### config.mk
export PLATFORM = ihp-sg13g2
export DESIGN_NAME = phys_reg_free_list_flat
export DESIGN_NICKNAME = d
export VERILOG_FILES = /design/src/rtl/instr_types_pkg.sv /design/src/rtl/phys_reg_free_list_if.sv /design/src/rtl/phys_reg_free_list.sv /design/src/flat_wrapper.sv
export SDC_FILE = /design/constraint.sdc
export NUM_CORES = 1
export LEC_CHECK = 0
export BUFFER_PORTS_ARGS = -buffer_cell sg13g2_buf_2
export CAP_MARGIN = 0
export CORE_AREA = 18 18 254 257
export CTS_BUF_LIST = sg13g2_buf_4
export CTS_CLUSTER_DIAMETER = 120
export CTS_CLUSTER_SIZE = 5
export DETAILED_ROUTE_END_ITERATION = 6
export DIE_AREA = 0 0 272 275
export PLACE_DENSITY = 0.62
export SLEW_MARGIN = 20
export SYNTH_ARGS = -nofsm -noshare
export SYNTH_HDL_FRONTEND = slang
export SYNTH_SLANG_ARGS = --single-unit
export TNS_END_PERCENT = 30
### constraint.sdc
create_clock -name CLK -period 4.2 [get_ports CLK]
set_input_delay 0.84 -clock CLK [delete_from_list [all_inputs] [get_ports CLK]]
set_output_delay 0.84 -clock CLK [all_outputs]
set_load 0.02 [all_outputs]
### src/rtl/instr_types_pkg.sv
// instr_types_pkg: shared rename types; physical register tags and free-list sizing.
package instr_types_pkg;
    localparam int NUM_ARCH_REGS = 32;
    localparam int NUM_PHYS_REGS = 64;
    localparam int FREE_LIST_DEPTH = NUM_PHYS_REGS - NUM_ARCH_REGS;
    typedef logic [$clog2(NUM_PHYS_REGS)-1:0] phys_reg_tag_t;
    typedef logic [$clog2(FREE_LIST_DEPTH)-1:0] free_list_ptr_t;
    typedef logic [$clog2(FREE_LIST_DEPTH+1)-1:0] free_count_t;
endpackage

### src/rtl/phys_reg_free_list_if.sv
// phys_reg_free_list_if: rename dequeue handshake plus commit/kill tag return ports.
interface phys_reg_free_list_if;
    import instr_types_pkg::*;
    logic          dequeue_req;
    logic          dequeue_ready;
    phys_reg_tag_t dequeue_phys_reg_tag;
    logic          commit_free_valid;
    phys_reg_tag_t commit_free_phys_reg_tag;
    logic          kill_free_valid;
    phys_reg_tag_t kill_free_phys_reg_tag;
    free_count_t   free_count;
    logic          overflow_error;
    modport master (
        output dequeue_req, commit_free_valid, commit_free_phys_reg_tag,
               kill_free_valid, kill_free_phys_reg_tag,
        input  dequeue_ready, dequeue_phys_reg_tag, free_count, overflow_error
    );
    modport slave (
        input  dequeue_req, commit_free_valid, commit_free_phys_reg_tag,
               kill_free_valid, kill_free_phys_reg_tag,
        output dequeue_ready, dequeue_phys_reg_tag, free_count, overflow_error
    );
endinterface

### src/rtl/phys_reg_free_list.sv
// phys_reg_free_list: circular FIFO of free physical register tags feeding rename.
// Define PHYS_REG_FREE_LIST_BYPASS_EN to let an empty list hand a same-cycle commit tag straight to rename.
module phys_reg_free_list #(
    parameter int NUM_ARCH_REGS   = instr_types_pkg::NUM_ARCH_REGS,
    parameter int NUM_PHYS_REGS   = instr_types_pkg::NUM_PHYS_REGS,
    parameter int FREE_LIST_DEPTH = NUM_PHYS_REGS - NUM_ARCH_REGS
) (
    input logic CLK,
    input logic nRST,
    phys_reg_free_list_if.slave fl
);
    import instr_types_pkg::*;
    localparam int PW = (FREE_LIST_DEPTH > 1) ? $clog2(FREE_LIST_DEPTH) : 1;
    localparam int CW = $clog2(FREE_LIST_DEPTH + 1);
    localparam int TW = $bits(phys_reg_tag_t);

    logic [FREE_LIST_DEPTH-1:0][TW-1:0] entries;
    logic [PW-1:0] head_ptr, tail_ptr, kill_ptr;
    logic [CW-1:0] count, next_count;
    logic [CW:0]   base;
    logic          overflow_error;
    logic          bypass, fire, pop, commit_req, commit_en, kill_en, drop;

    function automatic logic [PW-1:0] ptr_inc(input logic [PW-1:0] p);
        return (p == PW'(FREE_LIST_DEPTH - 1)) ? '0 : p + 1'b1;
    endfunction

    always_comb begin
`ifdef PHYS_REG_FREE_LIST_BYPASS_EN
        bypass = (count == '0) && fl.commit_free_valid;
`else
        bypass = 1'b0;
`endif
        fl.dequeue_ready        = (count != '0) || bypass;
        fl.dequeue_phys_reg_tag = bypass ? fl.commit_free_phys_reg_tag : phys_reg_tag_t'(entries[head_ptr]);
        fire       = fl.dequeue_req && fl.dequeue_ready;
        pop        = fire && !bypass;
        // A bypassed commit tag is consumed directly and never occupies an entry.
        commit_req = fl.commit_free_valid && !(bypass && fire);
        base       = {1'b0, count} - (CW+1)'(pop);
        // Overflow drops the kill write before the commit write.
        commit_en  = commit_req && (int'(base) + 1 <= FREE_LIST_DEPTH);
        kill_en    = fl.kill_free_valid && (int'(base) + int'(commit_req) + 1 <= FREE_LIST_DEPTH);
        drop       = (commit_req && !commit_en) || (fl.kill_free_valid && !kill_en);
        kill_ptr   = commit_en ? ptr_inc(tail_ptr) : tail_ptr;
        next_count = CW'(int'(base) + int'(commit_en) + int'(kill_en));
    end

    always_ff @(posedge CLK or negedge nRST) begin
        if (!nRST) begin
            for (int i = 0; i < FREE_LIST_DEPTH; i++)
                entries[i] <= TW'(NUM_ARCH_REGS + i);
            head_ptr       <= '0;
            tail_ptr       <= '0;
            count          <= CW'(FREE_LIST_DEPTH);
            overflow_error <= 1'b0;
        end else begin
            if (commit_en) entries[tail_ptr] <= fl.commit_free_phys_reg_tag;
            if (kill_en) entries[kill_ptr] <= fl.kill_free_phys_reg_tag;
            head_ptr <= pop ? ptr_inc(head_ptr) : head_ptr;
            tail_ptr <= kill_en ? ptr_inc(kill_ptr) : (commit_en ? ptr_inc(tail_ptr) : tail_ptr);
            count    <= next_count;
            if (drop) overflow_error <= 1'b1;
        end
    end

    assign fl.free_count     = free_count_t'(count);
    assign fl.overflow_error = overflow_error;
endmodule

### src/flat_wrapper.sv
// flat-port wrapper written by rule: the top's interface ports become plain ports
module phys_reg_free_list_flat import instr_types_pkg::*;
#(
    parameter int NUM_ARCH_REGS   = instr_types_pkg::NUM_ARCH_REGS,
    parameter int NUM_PHYS_REGS   = instr_types_pkg::NUM_PHYS_REGS,
    parameter int FREE_LIST_DEPTH = NUM_PHYS_REGS - NUM_ARCH_REGS
)
  (CLK, nRST, fl_dequeue_req, fl_commit_free_valid, fl_commit_free_phys_reg_tag, fl_kill_free_valid, fl_kill_free_phys_reg_tag, fl_dequeue_ready, fl_dequeue_phys_reg_tag, fl_free_count, fl_overflow_error);
  phys_reg_free_list_if fl_i ();
  input logic CLK;
  input logic nRST;
  input wire logic [$bits(fl_i.dequeue_req)-1:0] fl_dequeue_req;
  input wire logic [$bits(fl_i.commit_free_valid)-1:0] fl_commit_free_valid;
  input wire logic [$bits(fl_i.commit_free_phys_reg_tag)-1:0] fl_commit_free_phys_reg_tag;
  input wire logic [$bits(fl_i.kill_free_valid)-1:0] fl_kill_free_valid;
  input wire logic [$bits(fl_i.kill_free_phys_reg_tag)-1:0] fl_kill_free_phys_reg_tag;
  output wire logic [$bits(fl_i.dequeue_ready)-1:0] fl_dequeue_ready;
  output wire logic [$bits(fl_i.dequeue_phys_reg_tag)-1:0] fl_dequeue_phys_reg_tag;
  output wire logic [$bits(fl_i.free_count)-1:0] fl_free_count;
  output wire logic [$bits(fl_i.overflow_error)-1:0] fl_overflow_error;
  assign fl_i.dequeue_req = fl_dequeue_req;
  assign fl_i.commit_free_valid = fl_commit_free_valid;
  assign fl_i.commit_free_phys_reg_tag = fl_commit_free_phys_reg_tag;
  assign fl_i.kill_free_valid = fl_kill_free_valid;
  assign fl_i.kill_free_phys_reg_tag = fl_kill_free_phys_reg_tag;
  assign fl_dequeue_ready = fl_i.dequeue_ready;
  assign fl_dequeue_phys_reg_tag = fl_i.dequeue_phys_reg_tag;
  assign fl_free_count = fl_i.free_count;
  assign fl_overflow_error = fl_i.overflow_error;
  phys_reg_free_list #(.NUM_ARCH_REGS(NUM_ARCH_REGS), .NUM_PHYS_REGS(NUM_PHYS_REGS), .FREE_LIST_DEPTH(FREE_LIST_DEPTH)) u_core (.CLK(CLK), .nRST(nRST), .fl(fl_i));
endmodule
==> flow_metrics.tcl, run 1 <==
set metrics [dict create \
    drtAntennaViolNets 0 \
    post-route-util_pct 41.9 \
    pin_count_of_the_biggest_net_entering_global_routing 9 \
    final_clock_skew_ns 0.0219 \
    number_of_remaining_drc_errors 0 \
    critical_path_class "reg2out" \
    grt_overflow 0 \
    rr_worst_depth 11 \
    postSynthAreaPerCell_sq_um 17.1 \
    outcome "completed" \
    setup_slack_ns 0.983 \
    core_region_area_sq_um 55200 \
    yosys.area.top_type_share_pct 46.5 \
    routed_via_density 7.36 \
    first_pass_iters 5 \
    maxCapViolCount 0 \
    hold_class "reg2reg" \
    first_global_vias 10300 \
    hold_ws_ns 0.284 \
    numClockSinks 209 \
    setup.worst_path.start "u_core.head_ptr[1]$_DFFE_PN0P_" \
    fin_setup_tns_ns 0 \
    grt_antenna_before_repair 0 \
    placement_rows 62 \
    leakage_power_total_nw 2110 \
    rsz0062_at_grt "no" \
    synthesis.instances 1286 \
    timing_max_transition_violations_final 0 \
    drt-wirelength-per-cell_microns 37.5 \
    cts_inserted_buffers 51 \
    num-nets-final 1403 \
    regToRegStartpoint "u_core.fl.free_count[3]$_DFF_PN0_" \
    dp_worst_setup_slack_ns 1.15 \
    place.port_buffers 30 \
    diodes 0 \
    final.fill_count 3366 \
    postSynthNetCount 1303 \
    critical_path.startpoint_type "register" \
    violation_count_after_the_first_detailed_route_iteration 730 \
    sequential_fraction_of_the_synthesis_area_pct 46.5 \
    taps 0 \
    cp_data_required_time_ns 3.36 \
    critPathCapture "fl_dequeue_phys_reg_tag[5]" \
    layout_commonest_cell "sg13g2_nand2_1" \
    cts-htree-levels 3 \
    clock.fmax_mhz 311 \
    worstPathArrival_ns 2.38 \
    power_density_nw_per_um2 360 \
    hold_buffers 0 \
    initial_core_utilization_pct 39.8 \
    tritoncts "done" \
    area_of_the_die_sq_um 74800 \
    drt_wl_total_microns 52200 \
    reg2reg_setup_slack_ns 1.74 \
    clock_tree.root_cell "sg13g2_buf_4" \
    ios 31 \
    synth_top_area_cell "sg13g2_dfrbpq_1" \
    die_h_microns 275 \
    cts_max_path_buffers 3 \
    worst_skew_late_latency_ns 0.40 \
    max_slew.worst_pin.slew_ns 0.640 \
    gp_routability_congestion 0.501 \
    synth.yosys.warnings 1 \
    pins_over_their_fanout_limit 0 \
    dp_hpwl_microns 39700 \
    synthTopCellsByArea "sg13g2_dfrbpq_1, sg13g2_mux4_1, sg13g2_nand2_1, sg13g2_o21ai_1, sg13g2_a22oi_1" \
    worst_r2r_endpoint "u_core.entries[169]$_DFF_PN0_" \
    cp_max_fo 8 \
    clk_transition_reported_paths_ns 0.05 \
    grt_usage_pct 8.98 \
    grt_first_pass_wirelength_microns 77300 \
    part_of_the_cycle_the_worst_path_needs_pct 76.6 \
    ir_worst_vdd_v 0.00448 \
    report.final.setup_viol 0 \
    timing.final.hold_violations 0 \
    cts-resized-gates 0 \
    area_delta_synth_final_pct 5.05 \
    yosys_register_bits 209 \
    mostFrequentLayoutCells "sg13g2_nand2_1, sg13g2_dfrbpq_1, sg13g2_o21ai_1" \
    timing.critical_path.to_type "primary output" \
    post-cts-setup-buffer-count 0 \
    post-route-min-period_ns 3.22 \
    layout-drive-gt1-share_pct 8.99 \
    syn-cell-area_sq_um 22000 \
    vias_post_dr 10200 \
    floorplan.die.width_microns 272 \
    max-slew-margin-rel_pct 74.5 \
    synthDistinctLibCells 34 \
]
[critical path, stage by stage, from the launching register on]
cell,delay [ns]
sg13g2_dfrbpq_1,0.19
sg13g2_buf_1,0.28
sg13g2_buf_1,0.37
sg13g2_buf_1,0.32
sg13g2_mux4_1,0.34
sg13g2_mux4_1,0.20
sg13g2_and2_1,0.08
sg13g2_a21oi_1,0.07
sg13g2_buf_2,0.12
[flip-flops by register name (all words and copies together) (netlist names)]
signal                    count
u_core.entries              192
u_core.head_ptr               5
u_core.fl.free_count          6
u_core.tail_ptr               5
u_core.fl.overflow_error      1
[logic make-up (layout without fill, tap and decap cells)]
group	Yosys count	count (layout)	synth area share, %
AOI/OAI and AO/OA	320	320	14.9
xor gates and xnor gates	16	16	1.06
buffers and inverters	219	324	7.01
DFF	209	209	46.5
muxes	115	115	14.8
and+or+nand+nor	407	407	15.7
[metal layers]
metal,track usage (%),vias to the layer above,routed length [microns]
Metal4,0.293,7,2460
Metal1,-,4922,-
Metal3,15.4,369,24600
Metal5,0.0509,-,152
Metal2,20.6,4936,25000
[cell type report]
type	count	area, sq um	area share, %
Sequential cell	209	10200	44.3
Clock buffer	57	827	3.58
Multi-Input combinational cell	858	10200	44.2
Timing Repair Buffer	173	1320	5.69
Clock inverter	1	5.44	0.0235
Inverter	93	506	2.19
[through the flow]
stage          cells  power (mW)  area [sq um]
2_1_floorplan   1286        6.47         22000
3_3_place_gp    1333        7.28         22300
3_5_place_dp    1333        7.33         22300
4_1_cts         1391        8.31         23100
5_1_grt         1391        8.70         23100
6_report        1391        8.33         23100
[report_power, final]
part	total (mW)	internal, mW	switching, mW
Sequential	4.32	3.96	0.355
Clock	1.01	0.496	0.510
Combinational	3.01	1.41	1.60
Total	8.33	5.87	2.46
[worst min-delay path by stage]
stage                                        startpoint                            end  slack [ns]  cells after the start
final                     u_core.entries[129]$_DFF_PN0_  u_core.entries[129]$_DFF_PN0_        0.28                      2
after global routing       u_core.entries[95]$_DFF_PN1_   u_core.entries[95]$_DFF_PN1_        0.30                      2
after CTS                 u_core.entries[127]$_DFF_PN0_  u_core.entries[127]$_DFF_PN0_        0.29                      2
after detailed placement   u_core.entries[32]$_DFF_PN1_   u_core.entries[32]$_DFF_PN1_        0.28                      2
after global placement    u_core.entries[127]$_DFF_PN0_  u_core.entries[127]$_DFF_PN0_        0.27                      2
after floorplan           u_core.entries[129]$_DFF_PN0_  u_core.entries[129]$_DFF_PN0_        0.26                      2
[synthesized netlist by cell type, drive strengths merged]
cell type / n
mux4: 59
a21oi: 23
nor4: 1
nand3b: 1
dfrbpq: 209
mux2: 56
nand4: 6
a22oi: 107
or3: 2
nand3: 28
or4: 2
and4: 1
inv: 93
xnor2: 9
a21o: 34
xor2: 7
or2: 8
nor2: 43
nand2: 236
nor2b: 6
and2: 18
and3: 2
a221oi: 6
buf: 126
nor3: 38
o21ai: 150
nand2b: 15
(Power assumes the default switching activity.)
==> run 2, diff against run 1 <==
--- a/config.mk
+++ b/config.mk
@@ -5,14 +5,15 @@
 export SDC_FILE = /design/constraint.sdc
 export NUM_CORES = 1
 export LEC_CHECK = 0
+export ABC_AREA = 1
 export BUFFER_PORTS_ARGS = -buffer_cell sg13g2_buf_2
 export CAP_MARGIN = 0
-export CORE_AREA = 18 18 254 257
+export CORE_AREA = 18 18 255 258
 export CTS_BUF_LIST = sg13g2_buf_4
 export CTS_CLUSTER_DIAMETER = 120
 export CTS_CLUSTER_SIZE = 5
 export DETAILED_ROUTE_END_ITERATION = 6
-export DIE_AREA = 0 0 272 275
+export DIE_AREA = 0 0 273 276
 export PLACE_DENSITY = 0.62
 export SLEW_MARGIN = 20
 export SYNTH_ARGS = -nofsm -noshare
==> constraint.sdc (replaced) <==
create_clock -name CLK -period 2.96 [get_ports CLK]
set_input_delay 0.592 -clock CLK [delete_from_list [all_inputs] [get_ports CLK]]
set_output_delay 0.592 -clock CLK [all_outputs]
set_load 0.02 [all_outputs]
==> flow_metrics.tcl, run 2 <==
set metrics [dict create \
    critical_path.startpoint_type "register" \
    yosys_register_bits 209 \
    core_region_area_sq_um 56400 \
    outcome "completed" \
    post_dp_cell_area_sq_um 22700 \
    hold_buffers 0 \
    postSynthAreaPerCell_sq_um 13.5 \
    timing_max_transition_violations_final 0 \
    synthTopCellsByArea "sg13g2_dfrbpq_1, sg13g2_nand2_1, sg13g2_nand3_1, sg13g2_o21ai_1, sg13g2_a22oi_1" \
    first_pass_iters 5 \
    dp_hpwl_microns 44100 \
    pin_count_of_the_biggest_net_entering_global_routing 9 \
    mostFrequentLayoutCells "sg13g2_nand2_1, sg13g2_dfrbpq_1, sg13g2_nand3_1" \
    tritoncts "done" \
    final_clock_skew_ns 0.0167 \
    clk_transition_reported_paths_ns 0.04 \
    final.fill_count 3608 \
    part_of_the_cycle_the_worst_path_needs_pct 93.2 \
    syn-cell-area_sq_um 22200 \
    vias_post_dr 12100 \
    rsz0062_at_grt "no" \
    numClockSinks 209 \
    maxCapViolCount 0 \
    post-route-min-period_ns 2.76 \
    synth_top_area_cell "sg13g2_dfrbpq_1" \
    die_h_microns 276 \
    fin_area_sq_um 23500 \
    report.final.setup_viol 0 \
    hold_class "reg2reg" \
    layout_commonest_cell "sg13g2_nand2_1" \
    routed_via_density 6.80 \
    ir_worst_vdd_v 0.0149 \
    clock.fmax_mhz 363 \
    drt-wirelength-per-cell_microns 33.3 \
    power_density_nw_per_um2 485 \
    grt_antenna_before_repair 0 \
    first_global_vias 11800 \
    timing.final.hold_violations 0 \
    timing.critical_path.to_type "primary output" \
    reg2reg_setup_slack_ns 0.67 \
    area_delta_synth_final_pct 6.25 \
    taps 0 \
    max-slew-margin-rel_pct 75.7 \
    hold-path-cell-count 2 \
    worstPathArrival_ns 2.17 \
    grt_overflow 0 \
    worst_skew_late_latency_ns 0.40 \
    number_of_remaining_drc_errors 0 \
    synth.yosys.warnings 1 \
    metal3WireLength_microns 27800 \
    area_of_the_die_sq_um 75300 \
    drtAntennaViolNets 0 \
    pins_over_their_fanout_limit 0 \
    regMostFlops "u_core.entries" \
    gp_routability_congestion 0.516 \
    yosys.area.top_type_share_pct 46.2 \
    synthDistinctLibCells 28 \
    place.port_buffers 30 \
    grt_first_pass_wirelength_microns 87100 \
    ios 31 \
    fin_setup_tns_ns 0 \
    sequential_fraction_of_the_synthesis_area_pct 46.2 \
    drt_wl_total_microns 59100 \
    cts_max_path_buffers 3 \
    placement_rows 63 \
    leakage_power_total_nw 2130 \
    initial_core_utilization_pct 39.3 \
    cp_data_required_time_ns 2.37 \
    clock_tree.root_cell "sg13g2_buf_4" \
    critical_path_class "reg2out" \
    num-nets-final 1790 \
    violation_count_after_the_first_detailed_route_iteration 991 \
    post-synth-top-count-cell "sg13g2_nand2_1" \
    route.metal4.wl_microns 4500 \
    postSynthNetCount 1660 \
    wl_metal2_microns 26800 \
    floorplan.die.width_microns 273 \
    cp_max_fo 8 \
    grt_usage_pct 10.1 \
    rr_worst_depth 9 \
    cts_inserted_buffers 51 \
    fin_total_pwr_mw 11.4 \
    layout-drive-gt1-share_pct 8.66 \
    ys.flop_type "sg13g2_dfrbpq_1" \
    cts-htree-levels 3 \
    max_slew.worst_pin.slew_ns 0.609 \
    ys_top_cells_by_count "sg13g2_nand2_1, sg13g2_dfrbpq_1, sg13g2_nand3_1" \
    largest_register_ffs 192 \
    synthesis.instances 1643 \
    diodes 0 \
]
==> run 2: cell count changes after synthesis, sizes merged, moves of 8 or more <==
cell,previous run,this run
a21o,34,0
a21oi,23,121
buf,126,115
inv,93,165
mux2,56,0
mux4,59,0
nand2,236,368
nand2b,15,48
nand3,28,162
nor2,43,138
nor2b,6,19
nor3,38,6
o21ai,150,139
or2,8,0
==> run 2: critical path: stages (launching register included) <==
cell and delay, ns:
sg13g2_dfrbpq_1 0.29, sg13g2_buf_1 0.23, sg13g2_buf_1 0.19, sg13g2_buf_1 0.17
sg13g2_buf_1 0.18, sg13g2_a21oi_1 0.10, sg13g2_o21ai_1 0.06, sg13g2_nand3_1 0.13
sg13g2_nand3_1 0.07, sg13g2_and2_1 0.10, sg13g2_a22oi_1 0.12, sg13g2_buf_2 0.14
==> run 2: logic make-up after synthesis <==
group	Yosys count	synth area share, %
buffers and inverters	280	8.32
AOI/OAI and AO/OA	372	16.2
and+or+nand+nor	767	28.3
DFF	209	46.2
xor gates and xnor gates	15	0.983
==> run 2: worst paths after layout <==
| kind | startpoint | endpoint |
|---|---|---|
| setup / recovery | u_core.head_ptr[0]$_DFFE_PN0P_ | fl_dequeue_phys_reg_tag[4] |
| hold reg to reg | u_core.entries[166]$_DFF_PN1_ | u_core.entries[166]$_DFF_PN1_ |
| max in group asynchronous | nRST | u_core.entries[81]$_DFF_PN1_ |
| hold / removal | u_core.entries[166]$_DFF_PN1_ | u_core.entries[166]$_DFF_PN1_ |
| setup reg to reg | u_core.fl.free_count[2]$_DFF_PN0_ | u_core.entries[128]$_DFF_PN1_ |
| min in group asynchronous | nRST | u_core.entries[18]$_DFF_PN1_ |
==> run 2: where the power goes <==
group          switching, mW  internal (mW)
Combinational           2.49           1.36
Sequential             0.479           5.64
Clock                  0.737          0.704
Total                   3.71           7.70
==> run 2: timing repair <==
| item | in CTS | in global routing |
|---|---|---|
| setup buffers | 0 | 2 |
| cloned | 0 | 0 |
| resized for setup | 1 | 2 |
| endpoints found under the setup margin | 3 | 6 |
| pin swaps | 0 | 1 |
==> run 2: cell type report <==
class                      instances  area, sq um  area share, %
sequential                       209        10200           43.5
clock buffer                      57          827           3.51
inverter                         165          914           3.88
multi-input combinational       1154        10100           42.8
clock inverter                     1         5.44         0.0231
timing repair buffer             192         1470           6.26
==> run 2: per-layer routing <==
layer | vias up | track usage [%] | share of wire [%]
Metal1 | 5858 | - | -
Metal2 | 5688 | 23.1 | 45
Metal3 | 542 | 17.3 | 47
Metal4 | 7 | 0.738 | 7.6
Metal5 | - | 0 | 0.12
==> run 2: stage by stage <==
step	utilization (%)	cells	hold slack, ns	worst slack [ns]
floorplan	-	1643	0.269	1.16
global placement	40.2	1718	0.279	0.447
detailed placement	40.2	1718	0.281	0.402
CTS	41.7	1776	0.296	0.00785
global route	41.8	1778	0.307	0.0385
finish	41.8	1778	0.295	0.202
